## config.mk

```make
export PLATFORM = ihp-sg13g2
export DESIGN_NAME = hazard_scoreboard_flat
export DESIGN_NICKNAME = d
export VERILOG_FILES = /design/src/rtl/hazard_scoreboard_pkg.sv /design/src/rtl/hazard_scoreboard_if.sv /design/src/rtl/hazard_scoreboard_reg_counter.sv /design/src/rtl/hazard_scoreboard.sv /design/src/flat_wrapper.sv
export SDC_FILE = /design/constraint.sdc
export NUM_CORES = 1
export LEC_CHECK = 0
export BUFFER_PORTS_ARGS = -buffer_cell sg13g2_buf_2
export CAP_MARGIN = 20
export CORE_AREA = 20 20 137 128
export CTS_BUF_LIST = sg13g2_buf_8
export CTS_CLUSTER_DIAMETER = 30
export DETAILED_ROUTE_END_ITERATION = 12
export DIE_AREA = 0 0 157 148
export GPL_ROUTABILITY_DRIVEN = 0
export GPL_TIMING_DRIVEN = 0
export PLACE_DENSITY = 0.75
export SYNTH_ARGS = -nofsm -noshare
export SYNTH_HDL_FRONTEND = slang
export SYNTH_SLANG_ARGS = --single-unit
```

## constraint.sdc

```tcl
create_clock -name clk -period 1.72 [get_ports clk]
set_input_delay 0.172 -clock clk [delete_from_list [all_inputs] [get_ports clk]]
set_output_delay 0.172 -clock clk [all_outputs]
set_load 0.02 [all_outputs]
```

## src/rtl/hazard_scoreboard_pkg.sv

```systemverilog
// hazard_pkg: shared widths, types and latency constants for the hazard
// scoreboard slice (hazard_scoreboard_if, hazard_reg_counter,
// hazard_scoreboard).
package hazard_pkg;
  localparam int REG_ADDR_W = 4;
  localparam int NUM_SRC    = 2;
  localparam int LAT_W      = 3;
  localparam int WB_LAT     = 2;
  localparam int NUM_REGS   = 2 ** REG_ADDR_W;
  localparam int MAX_LAT    = 2 ** LAT_W - 1;

  typedef logic [REG_ADDR_W-1:0] reg_addr_t;
  typedef logic [LAT_W-1:0]      lat_t;

  localparam lat_t LAT_ALU  = lat_t'(0);
  localparam lat_t LAT_LOAD = lat_t'(1);
endpackage

```

## src/rtl/hazard_scoreboard_if.sv

```systemverilog
// hazard_scoreboard_if: ID-stage <-> scoreboard bundle.
//   master (ID stage): drives id_valid, id_src, id_src_used, id_wb_en,
//                      id_dest, id_lat, forward_EN, flush;
//                      receives hazard_detected, hazard_src, pending.
//   slave  (scoreboard): the mirror image.
interface hazard_scoreboard_if
  import hazard_pkg::*;
#(
  parameter int REG_ADDR_W = hazard_pkg::REG_ADDR_W,
  parameter int NUM_SRC    = hazard_pkg::NUM_SRC,
  parameter int LAT_W      = hazard_pkg::LAT_W
) ();
  localparam int NREGS = 2 ** REG_ADDR_W;

  logic                          id_valid;
  logic [NUM_SRC*REG_ADDR_W-1:0] id_src;
  logic [NUM_SRC-1:0]            id_src_used;
  logic                          id_wb_en;
  logic [REG_ADDR_W-1:0]         id_dest;
  logic [LAT_W-1:0]              id_lat;
  logic                          forward_EN;
  logic                          flush;
  logic                          hazard_detected;
  logic [NUM_SRC-1:0]            hazard_src;
  logic [NREGS-1:0]              pending;

  modport master (
    output id_valid, id_src, id_src_used, id_wb_en, id_dest, id_lat,
           forward_EN, flush,
    input  hazard_detected, hazard_src, pending
  );

  modport slave (
    input  id_valid, id_src, id_src_used, id_wb_en, id_dest, id_lat,
           forward_EN, flush,
    output hazard_detected, hazard_src, pending
  );
endinterface

```

## src/rtl/hazard_scoreboard_reg_counter.sv

```systemverilog
// hazard_reg_counter: countdown for one architectural register.
//   clk, rst_n : clock, async active-low reset (count -> 0)
//   load_i     : an issuing instruction writes this register
//   lat_i      : effective latency of that write
//   cnt_o      : cycles until the pending result is consumable
// Each cycle the count drops by one (floor 0); a load keeps the larger of
// the decremented count and the new latency so an older, slower write
// stays protected.
module hazard_reg_counter
  import hazard_pkg::*;
#(
  parameter int LAT_W = hazard_pkg::LAT_W
) (
  input  logic             clk,
  input  logic             rst_n,
  input  logic             load_i,
  input  logic [LAT_W-1:0] lat_i,
  output logic [LAT_W-1:0] cnt_o
);
  logic [LAT_W-1:0] cnt_q, cnt_d, dec;

  always_comb begin
    dec   = (cnt_q == '0) ? '0 : cnt_q - LAT_W'(1);
    cnt_d = dec;
    if (load_i && (lat_i > dec)) cnt_d = lat_i;
  end

  always_ff @(posedge clk or negedge rst_n) begin
    if (!rst_n) cnt_q <= '0;
    else        cnt_q <= cnt_d;
  end

  assign cnt_o = cnt_q;
endmodule

```

## src/rtl/hazard_scoreboard.sv

```systemverilog
// hazard_scoreboard: per-register countdown scoreboard for the ID stage.
//   clk, rst_n : clock, async active-low reset
//   bus        : hazard_scoreboard_if.slave (ID request in, hazard/pending out)
//   stall_cycles, stall_events : only with HAZARD_STATS_EN defined
// Hazards are evaluated from registered counts only, so an instruction
// never sees its own write (no self-hazard on src == dest).
module hazard_scoreboard
  import hazard_pkg::*;
#(
  parameter int REG_ADDR_W = hazard_pkg::REG_ADDR_W,
  parameter int NUM_SRC    = hazard_pkg::NUM_SRC,
  parameter int LAT_W      = hazard_pkg::LAT_W,
  parameter int WB_LAT     = hazard_pkg::WB_LAT
) (
  input  logic                clk,
  input  logic                rst_n,
  hazard_scoreboard_if.slave  bus
`ifdef HAZARD_STATS_EN
  ,
  output logic [31:0]         stall_cycles,
  output logic [15:0]         stall_events
`endif
);
  localparam int NREGS   = 2 ** REG_ADDR_W;
  localparam int MAX_L   = 2 ** LAT_W - 1;
  localparam int WB_CLMP = (WB_LAT > MAX_L) ? MAX_L : WB_LAT;

  logic [NREGS-1:0][LAT_W-1:0] cnt;
  logic [NUM_SRC-1:0]          haz_src;
  logic                        hazard, fire;
  logic [LAT_W-1:0]            eff_lat;

  always_comb begin
    haz_src = '0;
    for (int k = 0; k < NUM_SRC; k++)
      haz_src[k] = bus.id_valid & bus.id_src_used[k] &
                   (cnt[bus.id_src[k*REG_ADDR_W +: REG_ADDR_W]] != '0);
  end

  assign hazard  = (|haz_src) & ~bus.flush;
  assign fire    = bus.id_valid & ~hazard & ~bus.flush;
  assign eff_lat = bus.forward_EN ? bus.id_lat : LAT_W'(WB_CLMP);

  for (genvar r = 0; r < NREGS; r++) begin : g_reg
    hazard_reg_counter #(.LAT_W(LAT_W)) u_cnt (
      .clk    (clk),
      .rst_n  (rst_n),
      .load_i (fire & bus.id_wb_en & (bus.id_dest == REG_ADDR_W'(r))),
      .lat_i  (eff_lat),
      .cnt_o  (cnt[r])
    );
    assign bus.pending[r] = (cnt[r] != '0);
  end

  assign bus.hazard_src      = haz_src;
  assign bus.hazard_detected = hazard;

`ifdef HAZARD_STATS_EN
  logic [31:0] stall_cycles_q;
  logic [15:0] stall_events_q;
  logic        haz_prev_q;

  always_ff @(posedge clk or negedge rst_n) begin
    if (!rst_n) begin
      stall_cycles_q <= '0;
      stall_events_q <= '0;
      haz_prev_q     <= 1'b0;
    end else begin
      haz_prev_q <= hazard;
      if (hazard && !(&stall_cycles_q))
        stall_cycles_q <= stall_cycles_q + 32'd1;
      if (hazard && !haz_prev_q && !(&stall_events_q))
        stall_events_q <= stall_events_q + 16'd1;
    end
  end

  assign stall_cycles = stall_cycles_q;
  assign stall_events = stall_events_q;
`endif
endmodule

```

## src/flat_wrapper.sv

```systemverilog
// flat-port wrapper written by rule: the top's interface ports become plain ports
module hazard_scoreboard_flat import hazard_pkg::*;
#(
  parameter int REG_ADDR_W = hazard_pkg::REG_ADDR_W,
  parameter int NUM_SRC    = hazard_pkg::NUM_SRC,
  parameter int LAT_W      = hazard_pkg::LAT_W,
  parameter int WB_LAT     = hazard_pkg::WB_LAT
)
  (clk, rst_n, bus_id_valid, bus_id_src, bus_id_src_used, bus_id_wb_en, bus_id_dest, bus_id_lat, bus_forward_EN, bus_flush, bus_hazard_detected, bus_hazard_src, bus_pending);
  hazard_scoreboard_if #(.REG_ADDR_W(REG_ADDR_W), .NUM_SRC(NUM_SRC), .LAT_W(LAT_W)) bus_i ();
  input  logic clk;
  input  logic rst_n;
  input wire logic [$bits(bus_i.id_valid)-1:0] bus_id_valid;
  input wire logic [$bits(bus_i.id_src)-1:0] bus_id_src;
  input wire logic [$bits(bus_i.id_src_used)-1:0] bus_id_src_used;
  input wire logic [$bits(bus_i.id_wb_en)-1:0] bus_id_wb_en;
  input wire logic [$bits(bus_i.id_dest)-1:0] bus_id_dest;
  input wire logic [$bits(bus_i.id_lat)-1:0] bus_id_lat;
  input wire logic [$bits(bus_i.forward_EN)-1:0] bus_forward_EN;
  input wire logic [$bits(bus_i.flush)-1:0] bus_flush;
  output wire logic [$bits(bus_i.hazard_detected)-1:0] bus_hazard_detected;
  output wire logic [$bits(bus_i.hazard_src)-1:0] bus_hazard_src;
  output wire logic [$bits(bus_i.pending)-1:0] bus_pending;
  assign bus_i.id_valid = bus_id_valid;
  assign bus_i.id_src = bus_id_src;
  assign bus_i.id_src_used = bus_id_src_used;
  assign bus_i.id_wb_en = bus_id_wb_en;
  assign bus_i.id_dest = bus_id_dest;
  assign bus_i.id_lat = bus_id_lat;
  assign bus_i.forward_EN = bus_forward_EN;
  assign bus_i.flush = bus_flush;
  assign bus_hazard_detected = bus_i.hazard_detected;
  assign bus_hazard_src = bus_i.hazard_src;
  assign bus_pending = bus_i.pending;
  hazard_scoreboard #(.REG_ADDR_W(REG_ADDR_W), .NUM_SRC(NUM_SRC), .LAT_W(LAT_W), .WB_LAT(WB_LAT)) u_core (.clk(clk), .rst_n(rst_n), .bus(bus_i));
endmodule
```

## ihp-sg13g2_excerpts/config.mk

```make
# Excerpt of ihp-sg13g2/config.mk
# A value set with ?= is a default, which the design's own settings replace.
export DONT_USE_CELLS += \
sg13g2_lgcp_1 \
sg13g2_sighold \
sg13g2_slgcp_1 \
sg13g2_dfrbp_2
export IO_PLACER_V ?= Metal2
export IO_PLACER_H ?= Metal3
export CORE_MARGIN ?= 17.5
export PLACE_DENSITY ?= 0.65
export MIN_ROUTING_LAYER    ?= Metal2
export MAX_ROUTING_LAYER    ?= Metal5
```

## ihp-sg13g2_excerpts/tech.lef

```lef
# Excerpt of ihp-sg13g2/lef/sg13g2_tech.lef
LAYER Metal2
  TYPE ROUTING ;
  DIRECTION VERTICAL ;
  PITCH 0.48 ;
  WIDTH 0.20 ;
END Metal2
LAYER Metal3
  TYPE ROUTING ;
  DIRECTION HORIZONTAL ;
  PITCH 0.42 ;
  WIDTH 0.20 ;
END Metal3
LAYER Metal4
  TYPE ROUTING ;
  DIRECTION VERTICAL ;
  PITCH 0.48 ;
  WIDTH 0.20 ;
END Metal4
LAYER Metal5
  TYPE ROUTING ;
  DIRECTION HORIZONTAL ;
  PITCH 0.42 ;
  WIDTH 0.20 ;
END Metal5
# Excerpt of ihp-sg13g2/lef/sg13g2_stdcell.lef
SITE CoreSite
  CLASS CORE ;
  SIZE 0.48 BY 3.78 ;
END CoreSite
```

## ihp-sg13g2_excerpts/setRC.tcl

```tcl
# Excerpt of ihp-sg13g2/setRC.tcl
# kohm/um and pF/um, for estimates until the routed wires are extracted.
set_layer_rc -layer Metal2 -resistance 2.53519E-03 -capacitance 1.69121E-04
set_layer_rc -layer Metal3 -resistance 1.54329E-03 -capacitance 1.82832E-04
set_layer_rc -layer Metal4 -resistance 6.31424E-04 -capacitance 1.66454E-04
set_layer_rc -layer Metal5 -resistance 6.84051E-04 -capacitance 8.57431E-05
set_wire_rc -signal -resistance 2.07259E-03 -capacitance 1.73072E-04
set_wire_rc -clock -resistance 2.48603E-03 -capacitance 1.44812E-04
```

## ihp-sg13g2_excerpts/cells.lib

```liberty
/* Parts of the Liberty data used for synthesis and timing (excerpt, values as in the source). It
   holds, for a selection of cell families, the type with the most instances after synthesis (run
   1). Some cells of the worst setup path after synthesis (run 1) are included. Some of that path's
   arcs have their delay table, in full. Further tables are examples, with their first few index
   points only. Other cells, attributes and tables are omitted. */
/* ihp-sg13g2/lib/sg13g2_stdcell_typ_1p20V_25C.lib */
library (sg13g2_stdcell_typ_1p20V_25C) {
  delay_model : table_lookup;
  capacitive_load_unit (1,pf);
  leakage_power_unit : "1pW";
  time_unit : "1ns";
  voltage_unit : "1V";
  nom_temperature : 25;
  nom_voltage : 1.2;
  operating_conditions (sg13g2_stdcell_typ_1p20V_25C) {
    process : 1;
    temperature : 25;
    voltage : 1.2;
  }
  power_lut_template (POWER_7x7ds1) {
    variable_1 : input_transition_time;
    variable_2 : total_output_net_capacitance;
  }
  lu_table_template (TIMING_DELAY_7x7ds1) {
    variable_1 : input_net_transition;
    variable_2 : total_output_net_capacitance;
  }
  power_lut_template (passive_POWER_7x1ds1) {
    variable_1 : input_transition_time;
  }
  cell (sg13g2_dfrbpq_1) {
    area : 48.9888;
    cell_leakage_power : 510.516;
    pin (Q) {
      direction : "output";
      function : "IQ";
      max_capacitance : 0.3;
      timing () {
        related_pin : "CLK";
        timing_sense : non_unate;
        timing_type : rising_edge;
        cell_rise (TIMING_DELAY_7x7ds1) {
          index_1 ("0.0186, 0.0966, 0.174, 0.3294, 0.6408, 1.263, 2.5074");
          index_2 ("0.001, 0.0234, 0.039, 0.0648, 0.108, 0.18, 0.3");
          values ( \
            "0.156312, 0.221556, 0.264872, 0.336742, 0.456284, 0.655461, 0.98727", \
            "0.193883, 0.259702, 0.303134, 0.374646, 0.494267, 0.693571, 1.02603", \
            "0.219552, 0.28525, 0.328671, 0.400172, 0.519756, 0.718981, 1.05283", \
            "0.258003, 0.323679, 0.367198, 0.438686, 0.558207, 0.75734, 1.0894", \
            "0.313349, 0.378983, 0.422406, 0.494019, 0.613563, 0.812697, 1.14462", \
            "0.389671, 0.455303, 0.498808, 0.570266, 0.689911, 0.889149, 1.22102", \
            "0.492522, 0.55849, 0.601935, 0.673454, 0.793027, 0.992345, 1.32417" \
          );
        }
      }
    }
    pin (CLK) {
      direction : "input";
      capacitance : 0.00276968;
      internal_power () {
        rise_power (passive_POWER_7x1ds1) {
          index_1 ("0.0186, 0.0966, 0.174");
          values ( \
            "0.0110468, 0.0106605, 0.0106869" \
          );
        }
      }
    }
    pin (D) {
      direction : "input";
      capacitance : 0.00141962;
    }
    pin (RESET_B) {
      direction : "input";
      capacitance : 0.00508666;
    }
    ff (IQ,IQN) {
      clear : "RESET_B'";
      clocked_on : "CLK";
      next_state : "D";
    }
  }
  cell (sg13g2_mux2_1) {
    area : 18.144;
    cell_leakage_power : 246.339;
    pin (X) {
      direction : "output";
      function : "(!S*A0)+(S*A1)";
      max_capacitance : 0.3;
      timing () {
        related_pin : "A1";
        timing_sense : positive_unate;
        timing_type : combinational;
        cell_fall (TIMING_DELAY_7x7ds1) {
          index_1 ("0.0186, 0.0966, 0.174, 0.3294, 0.6408, 1.263, 2.5074");
          index_2 ("0.001, 0.0234, 0.039, 0.0648, 0.108, 0.18, 0.3");
          values ( \
            "0.0969935, 0.171768, 0.209285, 0.267736, 0.364094, 0.52397, 0.790293", \
            "0.128675, 0.204437, 0.242149, 0.300674, 0.397011, 0.557194, 0.823168", \
            "0.152699, 0.230586, 0.268573, 0.327502, 0.423945, 0.58401, 0.850178", \
            "0.188545, 0.271794, 0.310339, 0.370033, 0.467021, 0.627078, 0.893433", \
            "0.239042, 0.332715, 0.372456, 0.432614, 0.529993, 0.690466, 0.957403", \
            "0.306832, 0.41617, 0.459313, 0.521213, 0.618894, 0.779639, 1.04617", \
            "0.400154, 0.532625, 0.581955, 0.649399, 0.748703, 0.910653, 1.17651" \
          );
        }
      }
      internal_power () {
        related_pin : "S";
        rise_power (POWER_7x7ds1) {
          index_1 ("0.0186, 0.0966, 0.174");
          index_2 ("0.001, 0.0234");
          values ( \
            "0.00907677, 0.00945737", \
            "0.00898543, 0.00934673", \
            "0.00895423, 0.00924473" \
          );
        }
      }
    }
    pin (A0) {
      direction : "input";
      capacitance : 0.00278055;
    }
    pin (A1) {
      direction : "input";
      capacitance : 0.00288461;
    }
    pin (S) {
      direction : "input";
      capacitance : 0.00505031;
    }
  }
  cell (sg13g2_nor2_1) {
    area : 7.2576;
    cell_leakage_power : 82.9235;
    pin (Y) {
      direction : "output";
      function : "!(A+B)";
      max_capacitance : 0.3;
    }
    pin (A) {
      direction : "input";
      capacitance : 0.00304068;
    }
    pin (B) {
      direction : "input";
      capacitance : 0.00291906;
    }
  }
  cell (sg13g2_o21ai_1) {
    area : 9.072;
    cell_leakage_power : 126.64;
    pin (Y) {
      direction : "output";
      function : "!((A1+A2)*B1)";
      max_capacitance : 0.3;
    }
    pin (A1) {
      direction : "input";
      capacitance : 0.00337155;
    }
    pin (A2) {
      direction : "input";
      capacitance : 0.0033406;
    }
    pin (B1) {
      direction : "input";
      capacitance : 0.00320963;
    }
  }
}
```

# The excerpt's cells in the synthesized netlist (run 1)
# lib_cell n area_um2
set synth_cell_usage {}
lappend synth_cell_usage {mux2_1 49 889.1}
lappend synth_cell_usage {dfrbpq_1 48 2351.5}
lappend synth_cell_usage {nor2_1 48 348.4}
lappend synth_cell_usage {o21ai_1 33 299.4}
lappend synth_cell_usage {{types not in the excerpt (24)} 248 2565.3}
lappend synth_cell_usage {{all cells} 426 6453.5}

# Worst setup path after synthesis (run 1), arc by arc
# Ideal clock, no wire load.
dict set report synth_launch {
  path_type {register to register}
  launch_clk_at_ns 0.0000
}
# lib_cell pins edge_in_out input_slew_ns fanout load_cap_pF cell_delay_ns out_arrival_ns
set synth_path_arcs {}
lappend synth_path_arcs {dfrbpq_1 {CLK to Q} {rise to rise} 0.0000 1 0.0173 0.1948 0.1948}
lappend synth_path_arcs {buf_16 {A to X} {rise to rise} 0.0798 8 0.0286 0.0911 0.2859}
lappend synth_path_arcs {nor3_2 {B to Y} {rise to fall} 0.0240 4 0.0115 0.0403 0.3262}
lappend synth_path_arcs {mux4_1 {A3 to X} {fall to fall} 0.0423 1 0.0028 0.1876 0.5138}
lappend synth_path_arcs {mux2_1 {A1 to X} {fall to fall} 0.0381 1 0.0030 0.1115 0.6253}
lappend synth_path_arcs {a221oi_1 {A2 to Y} {fall to rise} 0.0355 3 0.0288 0.3724 0.9977}
lappend synth_path_arcs {a21oi_2 {B1 to Y} {rise to fall} 0.4212 8 0.0275 0.1604 1.1582}
lappend synth_path_arcs {buf_8 {A to X} {fall to fall} 0.1354 10 0.0271 0.1221 1.2802}
lappend synth_path_arcs {and4_1 {A to X} {fall to fall} 0.0300 3 0.0150 0.1046 1.3848}
lappend synth_path_arcs {mux2_1 {S to X} {fall to rise} 0.0591 1 0.0014 0.1341 1.5189}
dict set report synth_path_end {
  arrival_ns 1.5189
  required_ns 1.6008
  setup_slack_ns 0.0819
}

==> impl_metrics.csv, run 1 <==
group,metric,value,unit
sta,hold_viol_final,0,
drt,wire_per_inst,29.9,µm
logic_synthesis,yosys-top-cells-count,"mux2_1 (49), dfrbpq_1 (48), nor2_1 (48)",
floorplan,rows,27,
critical_path,worstReg2RegEnd,"u_core.g_reg[10].u_cnt.cnt_o[0]$_DFF_PN0_",
drt,drt_pass1_iterations,5,
sta,worstMarginPinSlew,0.352,ns
logic_synthesis,synth_top_area_cell,"dfrbpq_1",
logic_synthesis,ys.flop_type,"dfrbpq_1",
floorplan,core,11900,µm²
drt,wl,15200,µm
logic_synthesis,synthTopCellsByArea,"dfrbpq_1 (36%), mux2_1 (14%), nor2_1 (5.4%)",
critical_path,cp_max_fo,7,
grt,grt_max_degree,9,
place,place_ws,-0.473,ns
logic_synthesis,synth_top_area_share,36.4,%
grt,track_usage,8.86,%
sta,rsz0062_at_grt,"false",
drt,postRouteAntennaNets,0,
sta,period_share,98.7,%
logic_synthesis,yosysUniqueCellTypes,28,
sta,fin_skew,0.00279,ns
power,vdd_drop_max,7580,µV
clock_tree,clkTransAtPathRegs,0.03,ns
sta,finalSetupViolCount,0,
power,p_leak,325,nW
logic_synthesis,yosysWarnings,1,
drt,vias,3491,
clock_tree,insertion_delay,0.18,ns
sta,drv_fanout,0,
place,place.port_buffers,36,
critical_path,path_class,"reg2reg",
sta,slew_headroom,86.0,%
job,cap_violations,0,
floorplan,start_util,54.2,%
status,status,"finished clean",
logic_synthesis,avgSynthCellArea,15.1,µm²
logic_synthesis,yosysSeqAreaShare,36.4,%
drt,routed-wl-metal3,6900,µm
layout,diodes,0,
power,powerDensity,475,nW/µm²
floorplan,io_pins,42,
layout,layout-drive-gt1-share,16.7,%
grt,antenna_found_initial,0,
clock_tree,cts_tree,"done",
logic_synthesis,syn_area,6450,µm²
logic_synthesis,syn_nets,449,
layout,nets,533,
sta,max_freq,0.589,GHz
drt,drt_iter0_drc,285,
critical_path,reg2reg_depth,9,
critical_path,cp.required,1.78,ns
min_path,hold_path.class,"in2async",
logic_synthesis,synth_seq_cells,48,
sta,worst_slack,0.0219,ns
drt,avgViaCountPerCell,6.87,
critical_path,r2r-start,"u_core.g_reg[6].u_cnt.cnt_o[0]$_DFF_PN0_",
floorplan,die_w,157,µm
sta,drv_slew,0,
layout,largest_reg_flops,48,
sta,period_minus_slack,1.70,ns
layout,area_delta_synth_final,14.4,%
grt,grt-ovfl-total,0,
drt,route.metal4.wl,933,µm
critical_path,critical_path_arrival,1.76,ns
clock_tree,cts_hold_buf,0,
floorplan,floorplan.die_area,23200,µm²
floorplan,die_h,148,µm
drt,drcViolationCount,0,
clock_tree,root_buffer,"buf_8",
clock_tree,htreeDepth,3,
critical_path,startpoint_type,"flop",
grt,grt_pass1_wl,22900,µm
clock_tree,numCtsBuffers,9,
place,dpl.hpwl,11500,µm
layout,design_area,7380,µm²
logic_synthesis,synthCells,426,
grt,grt_pass1_vias,3341,
place,place_area,6950,µm²
clock_tree,clk_path_buf_depth,2,
logic_synthesis,synth_most_common_cell,"mux2_1",
critical_path,end_kind,"flop",
drt,wl_metal2,7360,µm
clock_tree,cts.sinks,48,
floorplan,tap_cells,0,
critical_path,r2r_slack,0.02,ns
==> worst max-delay path by stage <==
stage                                                    from                                        end  slack [ns]
finish               u_core.g_reg[6].u_cnt.cnt_o[0]$_DFF_PN0_  u_core.g_reg[10].u_cnt.cnt_o[0]$_DFF_PN0_        0.02
CTS                 u_core.g_reg[13].u_cnt.cnt_o[0]$_DFF_PN0_                        bus_hazard_detected        0.01
global placement    u_core.g_reg[13].u_cnt.cnt_o[1]$_DFF_PN0_   u_core.g_reg[0].u_cnt.cnt_o[2]$_DFF_PN0_       -0.16
detailed placement  u_core.g_reg[13].u_cnt.cnt_o[0]$_DFF_PN0_   u_core.g_reg[0].u_cnt.cnt_o[2]$_DFF_PN0_       -0.47
global route         u_core.g_reg[7].u_cnt.cnt_o[1]$_DFF_PN0_                        bus_hazard_detected       0.004
floorplan           u_core.g_reg[13].u_cnt.cnt_o[1]$_DFF_PN0_   u_core.g_reg[0].u_cnt.cnt_o[1]$_DFF_PN0_        0.08
==> placed cells by master, fill, tap and decap left out, types with 4 or more instances in the layout <==
master    instances
mux2_1           49
nor2_1           46
dfrbpq_1         44
buf_1            42
buf_2            41
o21ai_1          33
nor2b_1          29
and2_1           28
inv_1            26
nand2_1          25
a21oi_1          24
a21o_1           21
nor3_2           13
buf_8            12
nand2b_1          9
a22oi_1           8
a221oi_1          8
buf_4             7
nor4_1            6
nand4_1           6
nor3_1            5
nand3_1           5
mux4_1            4
dfrbpq_2          4
==> where the power goes <==
group	switching, mW	internal, mW	total (mW)
logic	0.547	0.418	0.965
clock network	0.294	0.385	0.679
registers	0.134	1.73	1.86
==> cell type report <==
class                   instances  area, µm²
plain buffers                  21        221
clock buffers                   9        212
fillers                       628       4520
inverters                      26        142
multi-input cells             330       3730
flip-flops and latches         48       2360
repair buffers                 74        719
==> worst max-delay path, cell delays in order, from the launching register on <==
cell      delay, ns
dfrbpq_1       0.22
nor3_1         0.25
mux4_1         0.24
or2_1          0.07
a221oi_1       0.10
a21oi_2        0.13
buf_4          0.15
nand4_1        0.15
buf_4          0.13
mux2_1         0.14
==> metrics by stage <==
| step | power, mW | utilization (%) | TNS (ns) | hold slack (ns) | cells |
|---|---|---|---|---|---|
| finish | 3.51 | 62.0 | 0 | 0.340 | 508 |
| global route | 3.65 | 62.0 | 0 | 0.333 | 508 |
| floorplan | 2.46 | - | 0 | 0.269 | 426 |
| global placement | 2.76 | 57.0 | -3.64 | 0.335 | 462 |
| CTS | 3.52 | 61.6 | 0 | 0.325 | 506 |
| detailed placement | 2.81 | 58.4 | -15.18 | 0.366 | 486 |
==> routing by layer <==
metal / up-vias / share of wire, % / GRT usage, %
Metal1: 1696 / - / -
Metal2: 1629 / 48 / 20.9
Metal3: 164 / 45 / 14.6
Metal4: 2 / 6.1 / 0.690
Metal5: - / 0.066 / 0
==> kinds of logic after synthesis <==
logic type	count (synthesis)	share of synthesized area [%]
AND/OR/NAND/NOR	181	25.4
AO/OA/AOI/OAI	96	15.7
multiplexers	53	16.1
flip-flops	48	36.4
buffers and inverters	48	6.33
==> what timing repair did <==
item,in CTS,in global routing
resized for setup,12,10
setup buffers,11,3
pin swaps,7,5
endpoints found under the setup margin,49,34
No activity file was read; power rests on OpenSTA's default activity.
==> run 2: changes to the inputs <==
--- a/config.mk
+++ b/config.mk
@@ -7,14 +7,14 @@
 export LEC_CHECK = 0
 export BUFFER_PORTS_ARGS = -buffer_cell sg13g2_buf_2
 export CAP_MARGIN = 20
-export CORE_AREA = 20 20 137 128
+export CORE_AREA = 20 20 136 127
 export CTS_BUF_LIST = sg13g2_buf_8
 export CTS_CLUSTER_DIAMETER = 30
 export DETAILED_ROUTE_END_ITERATION = 12
-export DIE_AREA = 0 0 157 148
+export DIE_AREA = 0 0 156 147
 export GPL_ROUTABILITY_DRIVEN = 0
 export GPL_TIMING_DRIVEN = 0
-export PLACE_DENSITY = 0.75
+export PLACE_DENSITY = 0.76
 export SYNTH_ARGS = -nofsm -noshare
 export SYNTH_HDL_FRONTEND = slang
 export SYNTH_SLANG_ARGS = --single-unit
==> impl_metrics.csv, run 2 (synthesis results as in run 1) <==
group,metric,value,unit
floorplan,rows,27,
min_path,holdPathStages,4,
power,vdd_drop_max,5520,µV
drt,vias,3451,
floorplan,floorplan.die_area,22900,µm²
layout,mostFrequentLayoutCells,"mux2_1 (49), nor2_1 (46), buf_2 (45)",
floorplan,io_pins,42,
drt,postRouteAntennaNets,0,
floorplan,die_w,156,µm
critical_path,critical_path_arrival,1.73,ns
drt,route.metal4.wl,1030,µm
grt,grt_pass1_wl,23000,µm
grt,grt_max_degree,9,
drt,wl,15100,µm
sta,drv_fanout,0,
critical_path,critPathSlowestCell,"mux4_1",
drt,drt_pass1_iterations,5,
sta,period_minus_slack,1.67,ns
job,cap_violations,0,
sta,hold_viol_final,0,
layout,largest_reg_flops,48,
critical_path,path_cells,"buf_16 > nor3_2 > mux4_1 > mux2_1 > a221oi_1 > a21oi_2 > buf_8 > buf_16 > and4_2 > mux2_1",
layout,final_common_cell,"mux2_1",
layout,utilization,62.5,%
floorplan,tap_cells,0,
critical_path,end_kind,"flop",
power,powerDensity,478,nW/µm²
sta,whs,0.359,ns
min_path,hold_start,"bus_id_lat[0]",
min_path,hold_path_end,"u_core.g_reg[11].u_cnt.cnt_o[0]$_DFF_PN0_",
status,status,"finished clean",
drt,drcViolationCount,0,
floorplan,die_h,147,µm
drt,drt_iter0_drc,308,
grt,antenna_found_initial,0,
layout,layout-drive-gt1-share,17.5,%
sta,worstMarginPinSlew,0.326,ns
sta,drv_slew,0,
clock_tree,insertion_delay,0.18,ns
clock_tree,cts_tree,"done",
critical_path,cp_max_fo,8,
clock_tree,htreeDepth,3,
critical_path,startpoint_type,"flop",
drt,routed-wl-metal3,6660,µm
place,dpl.hpwl,11600,µm
critical_path,r2r-start,"u_core.g_reg[13].u_cnt.cnt_o[0]$_DFF_PN0_",
place,place.port_buffers,36,
sta,max_freq,0.598,GHz
power,p_leak,316,nW
clock_tree,clkTransAtPathRegs,0.03,ns
grt,track_usage,8.91,%
floorplan,core,11800,µm²
clock_tree,clk_path_buf_depth,2,
layout,multi_input_area,3740,µm²
critical_path,path_class,"reg2reg",
critical_path,max_stage_delay,0.22,ns
critical_path,r2r_slack,0.05,ns
critical_path,worstReg2RegEnd,"u_core.g_reg[0].u_cnt.cnt_o[1]$_DFF_PN0_",
sta,slew_headroom,87.0,%
layout,area_delta_synth_final,14.3,%
sta,finalSetupViolCount,0,
clock_tree,cts_hold_buf,0,
sta,period_share,97.2,%
clock_tree,root_buffer,"buf_8",
min_path,hold_path.class,"in2reg",
grt,grt-ovfl-total,0,
drt,wl_metal2,7380,µm
clock_tree,numCtsBuffers,9,
drt,avgViaCountPerCell,6.77,
layout,fill_cells,637,
layout,diodes,0,
floorplan,start_util,54.7,%
clock_tree,cts.sinks,48,
critical_path,reg2reg_depth,10,
sta,fin_skew,0.00416,ns
layout,nets,535,
drt,wire_per_inst,29.7,µm
layout,design_area,7380,µm²
layout,ff_latch_area,2360,µm²
drt,dr.max_layer_used,"Metal5",
place,place_area,6950,µm²
grt,grt_pass1_vias,3308,
critical_path,cp.required,1.78,ns
sta,rsz0062_at_grt,"true",
==> run 2: changes by cell type in the layout (fill, tap and decap cells not counted) <==
cell      delta
buf_8        -1
dfrbpq_2     +3
buf_1        +2
buf_4        -3
buf_2        +4
nor3_1       -1
nor3_2       +1
dfrbpq_1     -3
==> run 2: repair_timing <==
action                                  CTS  global route
pin swaps                                 7             6
setup buffers                             9             8
endpoints found under the setup margin   48            34
gates resized for setup                  15            14
cloned                                    0             0
==> run 2: how the worst max path moves through the flow <==
stage | start | endpoint
floorplan | u_core.g_reg[13].u_cnt.cnt_o[1]$_DFF_PN0_ | u_core.g_reg[0].u_cnt.cnt_o[1]$_DFF_PN0_
global placement | u_core.g_reg[13].u_cnt.cnt_o[1]$_DFF_PN0_ | u_core.g_reg[0].u_cnt.cnt_o[1]$_DFF_PN0_
detailed placement | u_core.g_reg[13].u_cnt.cnt_o[0]$_DFF_PN0_ | u_core.g_reg[0].u_cnt.cnt_o[1]$_DFF_PN0_
CTS | u_core.g_reg[13].u_cnt.cnt_o[0]$_DFF_PN0_ | u_core.g_reg[0].u_cnt.cnt_o[1]$_DFF_PN0_
global route | u_core.g_reg[13].u_cnt.cnt_o[0]$_DFF_PN0_ | bus_hazard_detected
finish | u_core.g_reg[13].u_cnt.cnt_o[0]$_DFF_PN0_ | u_core.g_reg[0].u_cnt.cnt_o[1]$_DFF_PN0_
==> run 2: final cells by class <==
type	instances	area share, %
multi-input cells	330	50.6
flip-flops and latches	48	32.0
repair buffers	77	10.1
clock buffers	9	2.88
inverters	26	1.92
plain buffers	20	2.39
==> run 2: report_power, final <==
group	total (mW)	internal [mW]	switching (mW)
logic	0.993	0.444	0.549
registers	1.87	1.73	0.139
clock network	0.666	0.385	0.282
==> run 2: critical path, delay by kind of cell (launching register included) <==
family                 cells  cell delay, ns
AO/OA/AOI/OAI              2            0.26
buffers and inverters      3            0.26
AND/OR/NAND/NOR            2            0.34
flip-flops                 1            0.20
multiplexers               3            0.50
==> run 2: routing by layer <==
layer,vias to the layer above,GRT usage (%)
Metal2,1571,21.9
Metal5,-,0.125
Metal3,173,14.3
Metal1,1699,-
Metal4,8,0.240
==> run 2: per-stage QoR <==
step	total power [mW]	instances	setup WS, ns	TNS [ns]
floorplan	2.46	426	0.0819	0
global placement	2.76	462	-0.149	-2.90
detailed placement	2.81	486	-0.483	-14.52
CTS	3.53	504	0.00205	0
global route	3.67	510	-0.00492	-0.0104
finish	3.53	510	0.0474	0
==> run 3: changes to the inputs <==
--- a/config.mk
+++ b/config.mk
@@ -7,14 +7,16 @@
 export LEC_CHECK = 0
 export BUFFER_PORTS_ARGS = -buffer_cell sg13g2_buf_2
 export CAP_MARGIN = 20
-export CORE_AREA = 20 20 136 127
+export CELL_PAD_IN_SITES_DETAIL_PLACEMENT = 2
+export CELL_PAD_IN_SITES_GLOBAL_PLACEMENT = 2
+export CORE_AREA = 20 20 155 145
 export CTS_BUF_LIST = sg13g2_buf_8
 export CTS_CLUSTER_DIAMETER = 30
 export DETAILED_ROUTE_END_ITERATION = 12
-export DIE_AREA = 0 0 156 147
+export DIE_AREA = 0 0 175 165
 export GPL_ROUTABILITY_DRIVEN = 0
 export GPL_TIMING_DRIVEN = 0
-export PLACE_DENSITY = 0.76
+export PLACE_DENSITY = 0.83
 export SYNTH_ARGS = -nofsm -noshare
 export SYNTH_HDL_FRONTEND = slang
 export SYNTH_SLANG_ARGS = --single-unit
==> impl_metrics.csv, run 3 (synthesis results as in run 1) <==
group,metric,value,unit
status,status,"finished clean",
critical_path,crit_family,"buffers and inverters",
power,powerDensity,488,nW/µm²
critical_path,crit_top_cell,"buf_16",
layout,nets,550,
drt,drcViolationCount,0,
clock_tree,root_buffer,"buf_8",
sta,hold_viol_final,0,
drt,drt_iter0_drc,212,
critical_path,path_cells,"buf_16 > nor3_2 > mux4_1 > mux2_1 > a221oi_1 > a21oi_2 > buf_8 > buf_16 > nor2_2 > buf_2",
place,place_area,6950,µm²
floorplan,io_pins,42,
critical_path,crit_buf_inv,4,
sta,worstMarginPinSlew,0.286,ns
layout,final_common_cell,"buf_1",
critical_path,cp.required,1.55,ns
clock_tree,htreeDepth,3,
layout,fill_cells,1061,
clock_tree,numCtsBuffers,9,
floorplan,start_util,39.7,%
sta,whs,0.349,ns
drt,avgViaCountPerCell,6.79,
sta,worst_slack,0.0192,ns
grt,grt_max_degree,9,
critical_path,path_class,"reg2out",
layout,mostFrequentLayoutCells,"buf_1 (57), mux2_1 (49), buf_2 (46)",
sta,period_share,98.9,%
sta,drv_fanout,0,
layout,largest_reg_flops,48,
drt,postRouteAntennaNets,0,
power,vdd_drop_max,7660,µV
drt,vias,3563,
clock_tree,cts_tree,"done",
sta,drv_slew,0,
drt,drt_pass1_iterations,4,
sta,rsz0062_at_grt,"true",
floorplan,die_w,175,µm
layout,design_area,7570,µm²
job,cap_violations,0,
floorplan,die_h,165,µm
floorplan,floorplan.die_area,28900,µm²
sta,fin_skew,0.00525,ns
critical_path,r2r-start,"u_core.g_reg[13].u_cnt.cnt_o[0]$_DFF_PN0_",
power,p_leak,575,nW
critical_path,max_stage_delay,0.22,ns
critical_path,critPathLaunch,"u_core.g_reg[13].u_cnt.cnt_o[0]$_DFF_PN0_",
min_path,hold_path.class,"in2reg",
floorplan,core,16300,µm²
grt,grt-ovfl-total,0,
layout,diodes,0,
layout,layout-drive-gt1-share,21.5,%
sta,finalSetupViolCount,0,
floorplan,rows,32,
clock_tree,insertion_delay,0.18,ns
critical_path,startpoint_type,"flop",
sta,max_freq,0.588,GHz
critical_path,critical_path_arrival,1.53,ns
grt,antenna_found_initial,0,
sta,period_minus_slack,1.70,ns
critical_path,end_kind,"output pin",
power,totalPowerFinal,3.69,mW
place,dpl.hpwl,13900,µm
clock_tree,clk_path_buf_depth,2,
grt,grt_pass1_wl,27700,µm
grt,track_usage,8.70,%
drt,wire_per_inst,36.3,µm
clock_tree,clkTransAtPathRegs,0.03,ns
critical_path,cp_max_fo,8,
place,place.port_buffers,36,
sta,slew_headroom,88.6,%
grt,grt_pass1_vias,3615,
critical_path,critPathSlowestCell,"mux4_1",
clock_tree,cts.sinks,48,
floorplan,tap_cells,0,
layout,area_delta_synth_final,17.3,%
min_path,hold_start,"bus_id_lat[0]",
place,place_ws,-0.562,ns
drt,wl,19100,µm
## run 3: cell types whose count changed in the layout (fill, tap and decap cells not counted), sizes merged
cell,before,now
buf,106,121
## run 3: power by group
group	total [mW]	switching, mW	internal, mW
logic	1.10	0.615	0.486
clock network	0.716	0.330	0.386
registers	1.88	0.139	1.74
## run 3: through the flow
step / std cells / utilization, % / setup TNS [ns]
2_1_floorplan: 426 / - / 0
3_3_place_gp: 462 / 41.7 / -3.41
3_5_place_dp: 486 / 42.8 / -17.69
4_1_cts: 506 / 45.3 / 0
5_1_grt: 525 / 46.6 / -0.491
6_report: 525 / 46.6 / 0
## run 3: final timing paths
path | slack [ns] | cells after the start | end
min in group asynchronous | 0.53 | 3 | u_core.g_reg[14].u_cnt.cnt_o[1]$_DFF_PN0_
worst max-delay path | 0.02 | 10 | bus_hazard_detected
worst min-delay path | 0.35 | 4 | u_core.g_reg[11].u_cnt.cnt_o[0]$_DFF_PN0_
worst min register to register | 0.39 | 2 | u_core.g_reg[13].u_cnt.cnt_o[2]$_DFF_PN0_
worst max register to register | 0.03 | 10 | u_core.g_reg[0].u_cnt.cnt_o[2]$_DFF_PN0_
max in group asynchronous | 0.82 | 4 | u_core.g_reg[11].u_cnt.cnt_o[0]$_DFF_PN0_
## run 3: what timing repair did
item,in CTS,in global routing
setup endpoints to repair,50,49
hold buffers,0,0
resized for setup,18,34
setup buffers,12,20
pin swaps,8,13
## run 3: final cells by class
class                      instances  area (µm²)  area share [%]
multi-input combinational        330        3790            50.1
sequential                        48        2390            31.5
timing repair buffer              92         865            11.4
clock buffer                       9         212            2.80
buffer                            20         176            2.32
inverter                          26         142            1.87
## run 3: worst register-to-register path, stage delays in order (launching register included)
cell	delay, ns
dfrbpq_2	0.20
buf_16	0.08
nor3_2	0.13
mux4_1	0.23
mux2_1	0.11
a221oi_1	0.11
a21oi_2	0.16
buf_8	0.12
buf_16	0.07
and4_2	0.19
mux2_1	0.17
## run 3: metal layers
metal | part of all wire, % | wire length [µm] | track usage (%) | vias up
Metal4 | 3.6 | 680 | 0.291 | 0
Metal5 | 0 | 0 | 0 | -
Metal1 | - | - | - | 1728
Metal3 | 42 | 7950 | 13.0 | 80
Metal2 | 55 | 10400 | 22.8 | 1755
